## src/rtl/adc_rectifier_v3.sv

```systemverilog
// Multi-channel pipelined rectifier: per-lane mode select, most-negative-code saturation
// with sticky flags, and a windowed signed peak detector on the rectified stream.
module adc_rectifier_v3 #(
   parameter int DATA_W = 16,
   parameter int N_CH   = 2,
   parameter int HOLD_W = 24
) (
   input  logic                   adc_clk_i,
   input  logic                   adc_rstn_i,
   input  logic [N_CH*DATA_W-1:0] adc_data_i,
   input  logic                   adc_valid_i,
   input  logic [1:0]             mode_i,
   input  logic [HOLD_W-1:0]      hold_len_i,
   input  logic                   sat_clr_i,
   output logic [N_CH*DATA_W-1:0] adc_data_o,
   output logic                   adc_valid_o,
   output logic [N_CH*DATA_W-1:0] peak_o,
   output logic                   peak_valid_o,
   output logic [N_CH-1:0]        sat_o
);

   typedef enum logic [1:0] {
      MODE_PASS = 2'b00,
      MODE_ABS  = 2'b01,
      MODE_HPOS = 2'b10,
      MODE_HNEG = 2'b11
   } mode_t;

   localparam logic [DATA_W-1:0] SMIN = {1'b1, {(DATA_W-1){1'b0}}};
   localparam logic [DATA_W-1:0] SMAX = {1'b0, {(DATA_W-1){1'b1}}};

   // Returns {saturated, y}; only |MIN| can saturate.
   function automatic logic [DATA_W:0] rectify(input logic [DATA_W-1:0] x, input mode_t m);
      logic              neg;
      logic              is_min;
      logic [DATA_W-1:0] mag;
      logic [DATA_W-1:0] y;
      logic              sat;
      neg    = x[DATA_W-1];
      is_min = (x == SMIN);
      mag    = is_min ? SMAX : (neg ? (~x + 1'b1) : x);
      y      = '0;
      sat    = 1'b0;
      case (m)
         MODE_PASS: y = x;
         MODE_ABS: begin
            y   = mag;
            sat = is_min;
         end
         MODE_HPOS: y = neg ? '0 : x;
         MODE_HNEG: begin
            y   = neg ? mag : '0;
            sat = is_min;
         end
         default: y = x;
      endcase
      return {sat, y};
   endfunction

   // Stage 1: sample, qualifier and mode travel together
   logic                   s1_valid_reg;
   logic [N_CH*DATA_W-1:0] s1_data_reg;
   mode_t                  s1_mode_reg;

   always_ff @(posedge adc_clk_i or negedge adc_rstn_i) begin
      if (!adc_rstn_i) begin
         s1_valid_reg <= 1'b0;
         s1_data_reg  <= '0;
         s1_mode_reg  <= MODE_PASS;
      end else begin
         s1_valid_reg <= adc_valid_i;
         if (adc_valid_i) begin
            s1_data_reg <= adc_data_i;
            s1_mode_reg <= mode_t'(mode_i);
         end
      end
   end

   // Stage 2: per-lane rectification
   logic [N_CH*DATA_W-1:0] y_next;
   logic [N_CH-1:0]        sat_hit;

   generate
      for (genvar gi = 0; gi < N_CH; gi++) begin : g_lane
         logic [DATA_W:0] r;
         assign r                            = rectify(s1_data_reg[gi*DATA_W +: DATA_W], s1_mode_reg);
         assign y_next[gi*DATA_W +: DATA_W]  = r[DATA_W-1:0];
         assign sat_hit[gi]                  = r[DATA_W];
      end
   endgenerate

   logic [N_CH*DATA_W-1:0] data_o_reg;
   logic                   valid_o_reg;
   logic [N_CH-1:0]        sat_reg;

   always_ff @(posedge adc_clk_i or negedge adc_rstn_i) begin
      if (!adc_rstn_i) begin
         data_o_reg  <= '0;
         valid_o_reg <= 1'b0;
         sat_reg     <= '0;
      end else begin
         valid_o_reg <= s1_valid_reg;
         if (s1_valid_reg) begin
            data_o_reg <= y_next;
         end
         // set wins over a simultaneous clear
         sat_reg <= (sat_hit & {N_CH{s1_valid_reg}}) | (sat_reg & ~{N_CH{sat_clr_i}});
      end
   end

   assign adc_data_o  = data_o_reg;
   assign adc_valid_o = valid_o_reg;
   assign sat_o       = sat_reg;

   // Peak window, driven by the output stream
   logic [HOLD_W-1:0]      cnt_reg;
   logic [HOLD_W-1:0]      len_reg;
   logic [N_CH*DATA_W-1:0] run_reg;
   logic [N_CH*DATA_W-1:0] peak_reg;
   logic                   peak_valid_reg;

   logic                   win_first;
   logic [HOLD_W-1:0]      cur_len;
   logic                   win_last;
   logic [N_CH*DATA_W-1:0] run_next;

   always_comb begin
      win_first = (cnt_reg == '0);
      cur_len   = len_reg;
      if (win_first) begin
         cur_len = (hold_len_i == '0) ? HOLD_W'(1) : hold_len_i;
      end
      win_last = (cnt_reg == (cur_len - HOLD_W'(1)));
      run_next = '0;
      for (int ch = 0; ch < N_CH; ch++) begin
         if (win_first ||
             ($signed(data_o_reg[ch*DATA_W +: DATA_W]) > $signed(run_reg[ch*DATA_W +: DATA_W]))) begin
            run_next[ch*DATA_W +: DATA_W] = data_o_reg[ch*DATA_W +: DATA_W];
         end else begin
            run_next[ch*DATA_W +: DATA_W] = run_reg[ch*DATA_W +: DATA_W];
         end
      end
   end

   always_ff @(posedge adc_clk_i or negedge adc_rstn_i) begin
      if (!adc_rstn_i) begin
         cnt_reg        <= '0;
         len_reg        <= '0;
         run_reg        <= '0;
         peak_reg       <= '0;
         peak_valid_reg <= 1'b0;
      end else begin
         peak_valid_reg <= 1'b0;
         if (valid_o_reg) begin
            if (win_last) begin
               cnt_reg        <= '0;
               peak_reg       <= run_next;
               peak_valid_reg <= 1'b1;
            end else begin
               cnt_reg <= cnt_reg + HOLD_W'(1);
               len_reg <= cur_len;
               run_reg <= run_next;
            end
         end
      end
   end

   assign peak_o       = peak_reg;
   assign peak_valid_o = peak_valid_reg;

endmodule

```

## config.mk

```make
export PLATFORM = asap7
export DESIGN_NAME = adc_rectifier_v3
export DESIGN_NICKNAME = d
export VERILOG_FILES = /design/src/rtl/adc_rectifier_v3.sv
export SDC_FILE = /design/constraint.sdc
export NUM_CORES = 1
export LEC_CHECK = 0
export ABC_AREA = 0
export BUFFER_PORTS_ARGS = -buffer_cell BUFx2_ASAP7_75t_R
export CORE_ASPECT_RATIO = 1.25
export CORE_UTILIZATION = 35
export CORNER = TC
export CTS_BUF_LIST = BUFx16f_ASAP7_75t_R
export DETAILED_ROUTE_END_ITERATION = 8
export GPL_TIMING_DRIVEN = 0
export SYNTH_ARGS = -nofsm -noshare
export SYNTH_HDL_FRONTEND = slang
export SYNTH_SLANG_ARGS = --single-unit
```

## constraint.sdc

```tcl
# times in ps, capacitances in fF
create_clock -name adc_clk_i -period 750 [get_ports adc_clk_i]
set_input_delay 150 -clock adc_clk_i [delete_from_list [all_inputs] [get_ports adc_clk_i]]
set_output_delay 150 -clock adc_clk_i [all_outputs]
set_load 0.5 [all_outputs]
```

### Word-level counts from Yosys, hierarchy flattened

Index checks and enable logic that the tools add are counted.

| word-level totals | value |
|---|---|
| flip-flop bits (word level) | 183 |
| input bits | 62 |
| output and inout port bits | 68 |
| logic and storage cells | 57 |

| cells by class | value |
|---|---|
| add/sub/neg operators | 4 |
| order comparisons | 2 |
| equality and inequality tests | 6 |
| multiplexer cells | 19 |
| bitwise gates (word level) | 7 |
| reduce and logical (&&, ||, !) cells | 8 |

Operators with widths:

| operator | count |
|---|---|
| $mux W16 | 8 |
| $pmux W16 S4 | 2 |
| $mux W24 | 3 |
| $logic_not A24 Y1 | 2 |
| $add A16 B1 Y16 const B | 2 |
| $eq A16 B16 Y1 const B | 2 |
| $gt A16 B16 Y1 | 2 |
| $not A16 Y16 | 2 |
| $mux W15 | 2 |
| $add A24 B1 Y24 const B | 1 |
| $eq A24 B24 Y1 | 1 |
| $sub A24 B1 Y24 const B | 1 |
| $and A2 B2 Y2 | 2 |
| $eq A2 B2 Y1 const B | 2 |
| $mux W1 | 4 |
| $reduce_and A2 Y1 | 2 |
| $eq A2 B1 Y1 const B | 1 |
| $logic_not A2 Y1 | 1 |
| $logic_or A1 B1 Y1 | 2 |
| $not A2 Y2 | 1 |
| $or A2 B2 Y2 | 1 |
| $reduce_or A2 Y1 | 1 |
| $not A1 Y1 | 1 |

### Depth between registers and ports, before layout

Gate-level depths: netlist of run 1.

| depth | value |
|---|---|
| depth after elaboration | 7 |
| mapped depth | 16 |
| depth with buffers taken out | 11 |

### Worst setup path after synthesis of run 1

No wires, ideal clock.

| path | value |
|---|---|
| kind | input to register |
| from | input hold_len_i[3] |
| to | register peak_reg[22], in the netlist peak_o[22] |
| setup time | 28.4 ps |
| data arrival time | 580.6 ps |
| data required time | 721.6 ps |
| path slack | 141.0 ps |
| stages | 13 |
| buffers on the path | 3 |
| cell sequence | OR3x1 -> OR4x1 -> AO22x1 -> OR5x1 -> BUFx3 -> OR3x1 -> XOR2x2 -> AND4x1 -> AND4x1 -> BUFx4f -> BUFx4f -> OAI21x1 -> OAI22x1 |

| between the ends | value |
|---|---|
| word-level cells in the longest chain between the ends | 6 |

RTL lines:

| element | RTL line | text |
|---|---|---|
| from (decl) | 13 | `input logic [HOLD_W-1:0] hold_len_i,` |
| $logic_not A24 Y1 | 131 | `cur_len = (hold_len_i == '0) ? HOLD_W'(1) : hold_len_i;` |
| $mux W24 (*) | 131 |  |
| $mux W24 (*) | 130 | `if (win_first) begin` |
| $sub A24 B1 Y24 (*) | 133 | `win_last = (cnt_reg == (cur_len - HOLD_W'(1)));` |
| $eq A24 B24 Y1 (*) | 133 |  |
| $reduce_and A2 Y1 (no line) (*) | -- |  |
| to (signal assigned) | 157 | `peak_reg <= run_next;` |
| to (decl) | 119 | `logic [N_CH*DATA_W-1:0] peak_reg;` |

Mark *: on every way between the ends. The rest lies on a longest branch, timed or not.
A chain may end at the register's enable or synchronous reset.

### Worst setup path in the final report of run 1

| path | value |
|---|---|
| from | register cnt_reg[17] |
| to | register peak_reg[28], in the netlist peak_o[28] |

| between the ends | value |
|---|---|
| word-level cells in the longest chain between the ends | 5 |
| elaborated cells between the ends (all ways) | 7 |
| those cells by class | add/sub: 1; eq/ne: 1; mux: 2; reduce/logical: 3 |

RTL lines:

| element | RTL line | text |
|---|---|---|
| from (decl) | 116 | `logic [HOLD_W-1:0] cnt_reg;` |
| from (signal assigned) | 160 | `cnt_reg <= cnt_reg + HOLD_W'(1);` |
| $logic_not A24 Y1 | 128 | `win_first = (cnt_reg == '0);` |
| $mux W24 | 130 |  |
| $sub A24 B1 Y24 | 133 |  |
| $eq A24 B24 Y1 | 133 |  |
| $reduce_and A2 Y1 (no line) | -- |  |

Several ways; a longest one is shown, not always the timed one.

==> results of run 1 <==
## layout make-up
type / instances / area (sq um) / share of cell area (%)
Tap cell: 184 / 5.37 / 2.57
Clock inverter: 15 / 1.91 / 0.915
Clock buffer: 17 / 5.45 / 2.61
Tie cell: 183 / 8.00 / 3.83
Inverter: 136 / 5.95 / 2.85
Timing Repair Buffer: 132 / 10.8 / 5.15
Buffer: 81 / 6.27 / 3.00
Multi-Input combinational cell: 904 / 95.7 / 45.8
Sequential cell: 183 / 69.4 / 33.2
## power by group through the flow
stage / clock network, uW / registers, uW / logic [uW]
after floorplan: 0 / 351 / 367
after global placement: 0 / 361 / 428
after detailed placement: 0 / 360 / 433
after CTS: 297 / 356 / 434
after global routing: 306 / 359 / 453
final: 295 / 356 / 435
## cell usage after synthesis, drive strengths merged, types with 3 or more instances
library cell  count  share of area, %
DFFASRHQN       183                39
AO21            159               7.8
INV             136               3.4
BUF              81               3.5
OA21             76               4.4
NAND2            74               3.7
NOR2             73               3.6
AND2             59               2.9
AND3             58               2.9
OAI21            53               3.5
AND4             49               2.8
OR3              49               2.4
XNOR2            40               3.6
AOI21            35               2.3
OR4              23               1.3
OA211            19               1.2
OAI22            16               1.3
OR2              15              0.74
AO22             13              0.96
AOI22            12              0.99
XOR2             12               1.1
AND5             10              0.66
AO31              7              0.92
NAND3             7              0.63
OA31              7              0.86
OR5               7              0.46
AO221             6              0.49
MAJ               6              0.44
AOI211            5              0.49
AO211             3              0.39
NOR3              3              0.27
OA222             3              0.30
## through the flow
stage | total power [uW] | utilization, %
2_1_floorplan | 718 | -
3_3_place_gp | 789 | 40.1
3_5_place_dp | 793 | 40.4
4_1_cts | 1090 | 41.8
5_1_grt | 1120 | 41.8
6_report | 1090 | 41.8
## final timing paths
path,start,end,slack (ps),depth (start not counted)
worst max-delay path,cnt_reg[17],peak_o[28],91,15
worst min-delay path,peak_o[23],peak_o[23],57,1
worst max register to register,cnt_reg[17],peak_o[28],91,15
worst min register to register,peak_o[23],peak_o[23],57,1
max in group asynchronous,adc_rstn_i,peak_o[22],521,3
min in group asynchronous,adc_rstn_i,s1_data_reg[7],88,1
## cells by family (layout without fill, tap and decap cells)
kind of cell / Yosys count / in the layout / synth area share, %
buf+inv: 217 / 381 / 6.89
xor+xnor: 52 / 52 / 4.72
compound gates: 419 / 419 / 26.4
other cells: 1 / 183 / 0.0247
flops: 183 / 183 / 39.1
fa+ha+maj: 6 / 6 / 0.444
simple gates: 427 / 427 / 22.4
## critical path, stage by stage (launching register included)
cell and delay [ps]:
DFFASRHQNx1_ASAP7_75t_R 83, AND4x1_ASAP7_75t_R 52, NAND2x1_ASAP7_75t_R 23, BUFx2_ASAP7_75t_R 41, OR4x1_ASAP7_75t_R 52, AND2x2_ASAP7_75t_R 28
OR5x1_ASAP7_75t_R 46, BUFx3_ASAP7_75t_R 29, OR3x1_ASAP7_75t_R 45, XOR2x2_ASAP7_75t_R 41, AND4x1_ASAP7_75t_R 42, AND4x1_ASAP7_75t_R 40
BUFx4f_ASAP7_75t_R 30, BUFx4f_ASAP7_75t_R 36, OAI21x1_ASAP7_75t_R 20, OAI22x1_ASAP7_75t_R 18
## routing by layer
layer / GRT usage, % / share of wire [%]
M7: 0 / 0
M6: 0 / 0
M5: 2.13 / 2.4
M4: 2.17 / 7.3
M3: 20.3 / 54
M2: 18.8 / 36
==> reports/results.md, run 1 <==
### Clock network
- **Hold-fix buffers, CTS** 0
- **TritonCTS clock tree** built
- **worst-skew pair later-pin latency** 67 ps
- **Resize count post-CTS** 0
- **maximum buffer depth of the clock tree** 2
- **Clock Tree Root** BUFx16f_ASAP7_75t_R
- **number of clock sinks seen by CTS** 183
- **total number of H-tree levels** 4
- **clock-pin slew on the worst setup and hold paths** 15 ps
- **clock buffers created by TritonCTS** 17
- **post-CTS setup repair buffer count** 0

### Drt
- **routed wire length on M3** 2450 um
- **detail-routed via count per cell** 7.42
- **Wirelength per Cell** 2.45 um
- **M4 routed wirelength** 329 um
- **vias post-DR** 13,600
- **Antenna Nets Post-Route** 0
- **DRC Markers** 0
- **starting DRC count in detailed routing** 317
- **sum of routed wire segments on M2** 1610 um
- **post-detailed-routing wire length** 4500 um
- **number of detailed-route iterations in the first pass** 4

### Floorplanning
- **total core area** 499 sq um
- **Total Die Area** 601 sq um
- **initial core utilization** 35.5%
- **die outline width** 22.1 um
- **Cell Rows** 92
- **top-level port count** 130
- **height of the die** 27.2 um

### Layout
- **leading cell types in the layout, fill and taps excluded** BUFx2_ASAP7_75t_R (194), DFFASRHQNx1_ASAP7_75t_R (183), TIEHIx1_ASAP7_75t_R (183)
- **number of filler instances in the final layout** 2,574
- **Area growth syn-to-layout** 17.7%
- **fin nets** 1,700
- **total inserted antenna cells** 0
- **leading cell type in the layout, fill and taps excluded** BUFx2_ASAP7_75t_R
- **number of standard cells in the layout, taps in and fillers out** 1,835
- **Layout Cell Area excl Fill** 209 sq um
- **fraction of layout cells with a size suffix above 1** 29.7%

### Timing
- **Setup Skew** 10.4 ps
- **post-route fraction of the period consumed by the critical path** 87.8%
- **measured slew at the worst slew-check pin** 102 ps
- **fin. max-slew vios** 0
- **RSZ-0062 raised after global routing** no
- **normalized max-slew margin** 68.1%
- **shortest clock period the worst path allows after layout** 659 ps
- **setup violation total in the final timing report** 0
- **final hold slack** 57.0 ps
- **final critical-path setup slack** 91.4 ps
- **setup TNS** 0 ps
- **Hold Violations, Final** 0
- **Achievable Freq** 1.52 GHz

### Worst hold path
- **Min-Delay Path Class** reg2reg

### Global routing
- **gr ovfl total** 0
- **maximum number of pins on one net before global-route repair** 60
- **combined global-route utilization of all metal layers** 8.99%
- **vias in the first global route** 12,200
- **first-pass GRT wire length** 6710 um

### Power
- **clock share of power** 27.1%
- **static power due to leakage** 0.158 uW
- **share of total power in combinational logic** 40.1%
- **worst voltage drop across the vdd grid** 2.17 mV
- **internal power of the cells** 678 uW
- **switching power as a share of total power** 37.5%
- **power dissipated by switching net loads** 407 uW
- **power density over cell area** 5200 mW/mm^2
- **share of total power in sequential cells** 32.8%

### Placement
- **DP Area** 201 sq um
- **DP HPWL** 3560 um
- **placed cell count** 1,803
- **final estimated routing congestion in global placement** 0.575
- **count of port buffers added during placement** 129
- **post-placement worst setup slack** 69.0 ps

### Logic synthesis
- **Async S/R FF share, synth** 100%
- **total of warnings raised by yosys** 1
- **sequential share of the synthesized area** 39.1%
- **Avg Cell Area, Syn** 0.136 sq um
- **number of flip-flops and latches in the synthesized netlist** 183
- **Unique masters post-synth** 41
- **Synth Flop Type** DFFASRHQNx1_ASAP7_75t_R
- **gate count after technology mapping** 1,305
- **Netlist Area Pre-Place** 177 sq um

### Worst setup path
- **type of origin of the critical path** flip-flop
- **startpoint-to-endpoint class of the critical path** reg2reg
- **sort of element at the end of the critical path** flip-flop
- **critical path data required time** 792 ps
- **arrival time at the worst endpoint** 700 ps
- **crit path max fanout** 10

### Status
- **run status** complete, no violations

### Flow run
- **max-cap violations** 0

Note: power is estimated with default switching activity, not from simulation.
==> run 2, diff against run 1 <==
==> constraint.sdc (replaced) <==
# times in ps, capacitances in fF
create_clock -name adc_clk_i -period 600 [get_ports adc_clk_i]
set_input_delay 120 -clock adc_clk_i [delete_from_list [all_inputs] [get_ports adc_clk_i]]
set_output_delay 120 -clock adc_clk_i [all_outputs]
set_load 0.5 [all_outputs]
==> run 2 against run 1 <==
Effect of this change: flip-flop and latch count did not move; sequential share of layout area down 0.68 points; combinational power grew 30%; die area is the same; clock skew shrank 0.083 ps; largest power group unchanged.
==> reports/results.md, run 2 (same netlist as run 1, synthesis figures left out) <==
### Worst setup path
- **startpoint-to-endpoint class of the critical path** reg2reg
- **crit path max fanout** 10, unchanged
- **cells along the critical path** BUFx6f > AND4x1 > AND2x4 > BUFx3 > BUFx2 > AND4x1 > OR3x1 > NAND2x1 > OR4x1 > AO221x1 > OR5x1 > OA31x2 > BUFx3 > AND3x1 > AOI21x1
- **master of the slowest instance on the critical path** DFFASRHQNx1_ASAP7_75t_R
- **critical path data required time** 639 ps, -153 ps
- **arrival time at the worst endpoint** 633 ps, -67 ps
- **delay of the slowest critical-path stage** 58 ps, -25 ps
- **type of origin of the critical path** flip-flop
- **sort of element at the end of the critical path** flip-flop

### Timing
- **final critical-path setup slack** 5.68 ps, -85.7 ps
- **measured slew at the worst slew-check pin** 97.9 ps, -4.11 ps
- **post-route fraction of the period consumed by the critical path** 99.1%, +11 points
- **shortest clock period the worst path allows after layout** 594 ps, -64.3 ps
- **setup violation total in the final timing report** 0, unchanged
- **fin. max-slew vios** 0, unchanged
- **Achievable Freq** 1.68 GHz, +11%
- **Hold Violations, Final** 0, unchanged
- **final hold slack** 57.0 ps, -0.00600 ps
- **Setup Skew** 10.3 ps, -0.0828 ps
- **normalized max-slew margin** 69.4%, +1.3 points

### Placement
- **DP HPWL** 3560 um, unchanged
- **count of port buffers added during placement** 129, unchanged
- **final estimated routing congestion in global placement** 0.575, unchanged
- **post-placement worst setup slack** -51.0 ps, -120 ps

### Clock network
- **clock-pin slew on the worst setup and hold paths** 14 ps, about the same
- **worst-skew pair later-pin latency** 66 ps, about the same
- **TritonCTS clock tree** built
- **total number of H-tree levels** 4, unchanged
- **Clock Tree Root** BUFx16f_ASAP7_75t_R
- **maximum buffer depth of the clock tree** 2, unchanged
- **Hold-fix buffers, CTS** 0, unchanged
- **number of clock sinks seen by CTS** 183, unchanged
- **clock buffers created by TritonCTS** 17, unchanged

### Global routing
- **vias in the first global route** 12,300, +1.1%
- **maximum number of pins on one net before global-route repair** 60, unchanged
- **first-pass GRT wire length** 6790 um, +1.1%
- **gr ovfl total** 0, unchanged
- **combined global-route utilization of all metal layers** 9.10%, +0.11 points

### Layout
- **total inserted antenna cells** 0, unchanged
- **Sequential cell area** 69.4 sq um, unchanged
- **leading cell type in the layout, fill and taps excluded** BUFx2_ASAP7_75t_R
- **leading cell types in the layout, fill and taps excluded** BUFx2_ASAP7_75t_R (185), DFFASRHQNx1_ASAP7_75t_R (183), TIEHIx1_ASAP7_75t_R (183)
- **fin nets** 1,738, +2.2%
- **Area growth syn-to-layout** 20.2%
- **fraction of layout cells with a size suffix above 1** 31.6%, +1.8 points
- **Multi-input gate area** 96.0 sq um, +0.29%
- **number of filler instances in the final layout** 2,576, +0.078%

### Power
- **switching power as a share of total power** 37.4%, -0.13 points
- **power density over cell area** 6450 mW/mm^2, +24%
- **power dissipated by switching net loads** 514 uW, +26%
- **internal power of the cells** 860 uW, +27%
- **worst voltage drop across the vdd grid** 2.72 mV, +25%
- **clock share of power** 26.8%, -0.3 points
- **share of total power in combinational logic** 41.3%, +1.2 points
- **static power due to leakage** 0.168 uW, +6.4%
- **share of total power in sequential cells** 31.9%, -0.9 points

### Floorplanning
- **Total Die Area** 601 sq um, unchanged
- **Cell Rows** 92, unchanged
- **initial core utilization** 35.5%, unchanged
- **die outline width** 22.1 um, unchanged
- **top-level port count** 130, unchanged
- **height of the die** 27.2 um, unchanged
- **total core area** 499 sq um, unchanged

### Drt
- **starting DRC count in detailed routing** 346, +9.1%
- **detail-routed via count per cell** 7.32, -1.3%
- **DRC Markers** 0, unchanged
- **Antenna Nets Post-Route** 0, unchanged
- **number of detailed-route iterations in the first pass** 4, unchanged
- **vias post-DR** 13,700, +0.76%
- **Wirelength per Cell** 2.44 um, -0.35%
- **post-detailed-routing wire length** 4580 um, +1.7%

### Flow run
- **max-cap violations** 0, unchanged

### Worst hold path
- **Min-Delay Path Class** reg2reg

### Status
- **run status** complete, no violations

-- run 2: path summary, 6_finish.rpt --
| path | start | end | slack, ps | cells past startpoint |
|---|---|---|---|---|
| worst min register to register | peak_o[26] | peak_o[26] | 57 | 1 |
| max in group asynchronous | adc_rstn_i | run_reg[25] | 397 | 3 |
| worst max register to register | cnt_reg[8] | len_reg[23] | 6 | 15 |
| min in group asynchronous | adc_rstn_i | s1_data_reg[7] | 58 | 1 |
| worst max-delay path | cnt_reg[8] | len_reg[23] | 6 | 15 |
| worst min-delay path | peak_o[26] | peak_o[26] | 57 | 1 |
-- run 2: critical path: cells and delay by family (launching register included) --
family | cells | cell delay [ps]
AND/OR/NAND/NOR | 8 | 275
buffers and inverters | 4 | 135
AO/OA/AOI/OAI | 3 | 92
flip-flops | 1 | 58
-- run 2: routing by layer --
metal  global-route usage (%)  share of wire [%]  wire length, um  up-vias
M1                          -                  -                -     5111
M2                       18.9                 35             1620     7813
M3                       20.7                 55             2500      682
M4                       2.18                7.5              343      105
M5                       2.09                2.3              105        0
M6                          0                  0                0        0
M7                          0                  0                0        -
-- run 2: area by class of cell --
type                       count  share of cell area (%)
inverter                     136                    2.79
clock inverter                15                   0.896
clock buffer                  17                    2.56
tap                          184                    2.52
timing repair buffer         170                    6.64
tie                          183                    3.76
buffer                        81                    3.26
sequential                   183                    32.5
multi-input combinational    904                    45.0
-- run 2: metrics by stage --
step	TNS, ps	cells	util, %	instance area, sq um	power (uW)
after floorplan	0	1487	-	185	897
after global placement	-3079	1800	40.1	200	986
after detailed placement	-3157	1803	40.4	201	991
after CTS	0	1857	42.4	211	1370
after global routing	-1.17	1873	42.7	213	1420
final	0	1873	42.7	213	1370
-- run 2: power by group through the flow --
stage | clock network (uW) | logic (uW) | registers, uW
finish | 368 | 567 | 438
global route | 383 | 591 | 442
CTS | 371 | 558 | 438
detailed placement | 0 | 541 | 450
global placement | 0 | 535 | 451
floorplan | 0 | 458 | 439
-- run 2: what timing repair did --
item,CTS,global route
setup buffers,22,16
pin swaps,2,6
gates resized for setup,17,11
setup endpoints to repair,99,78
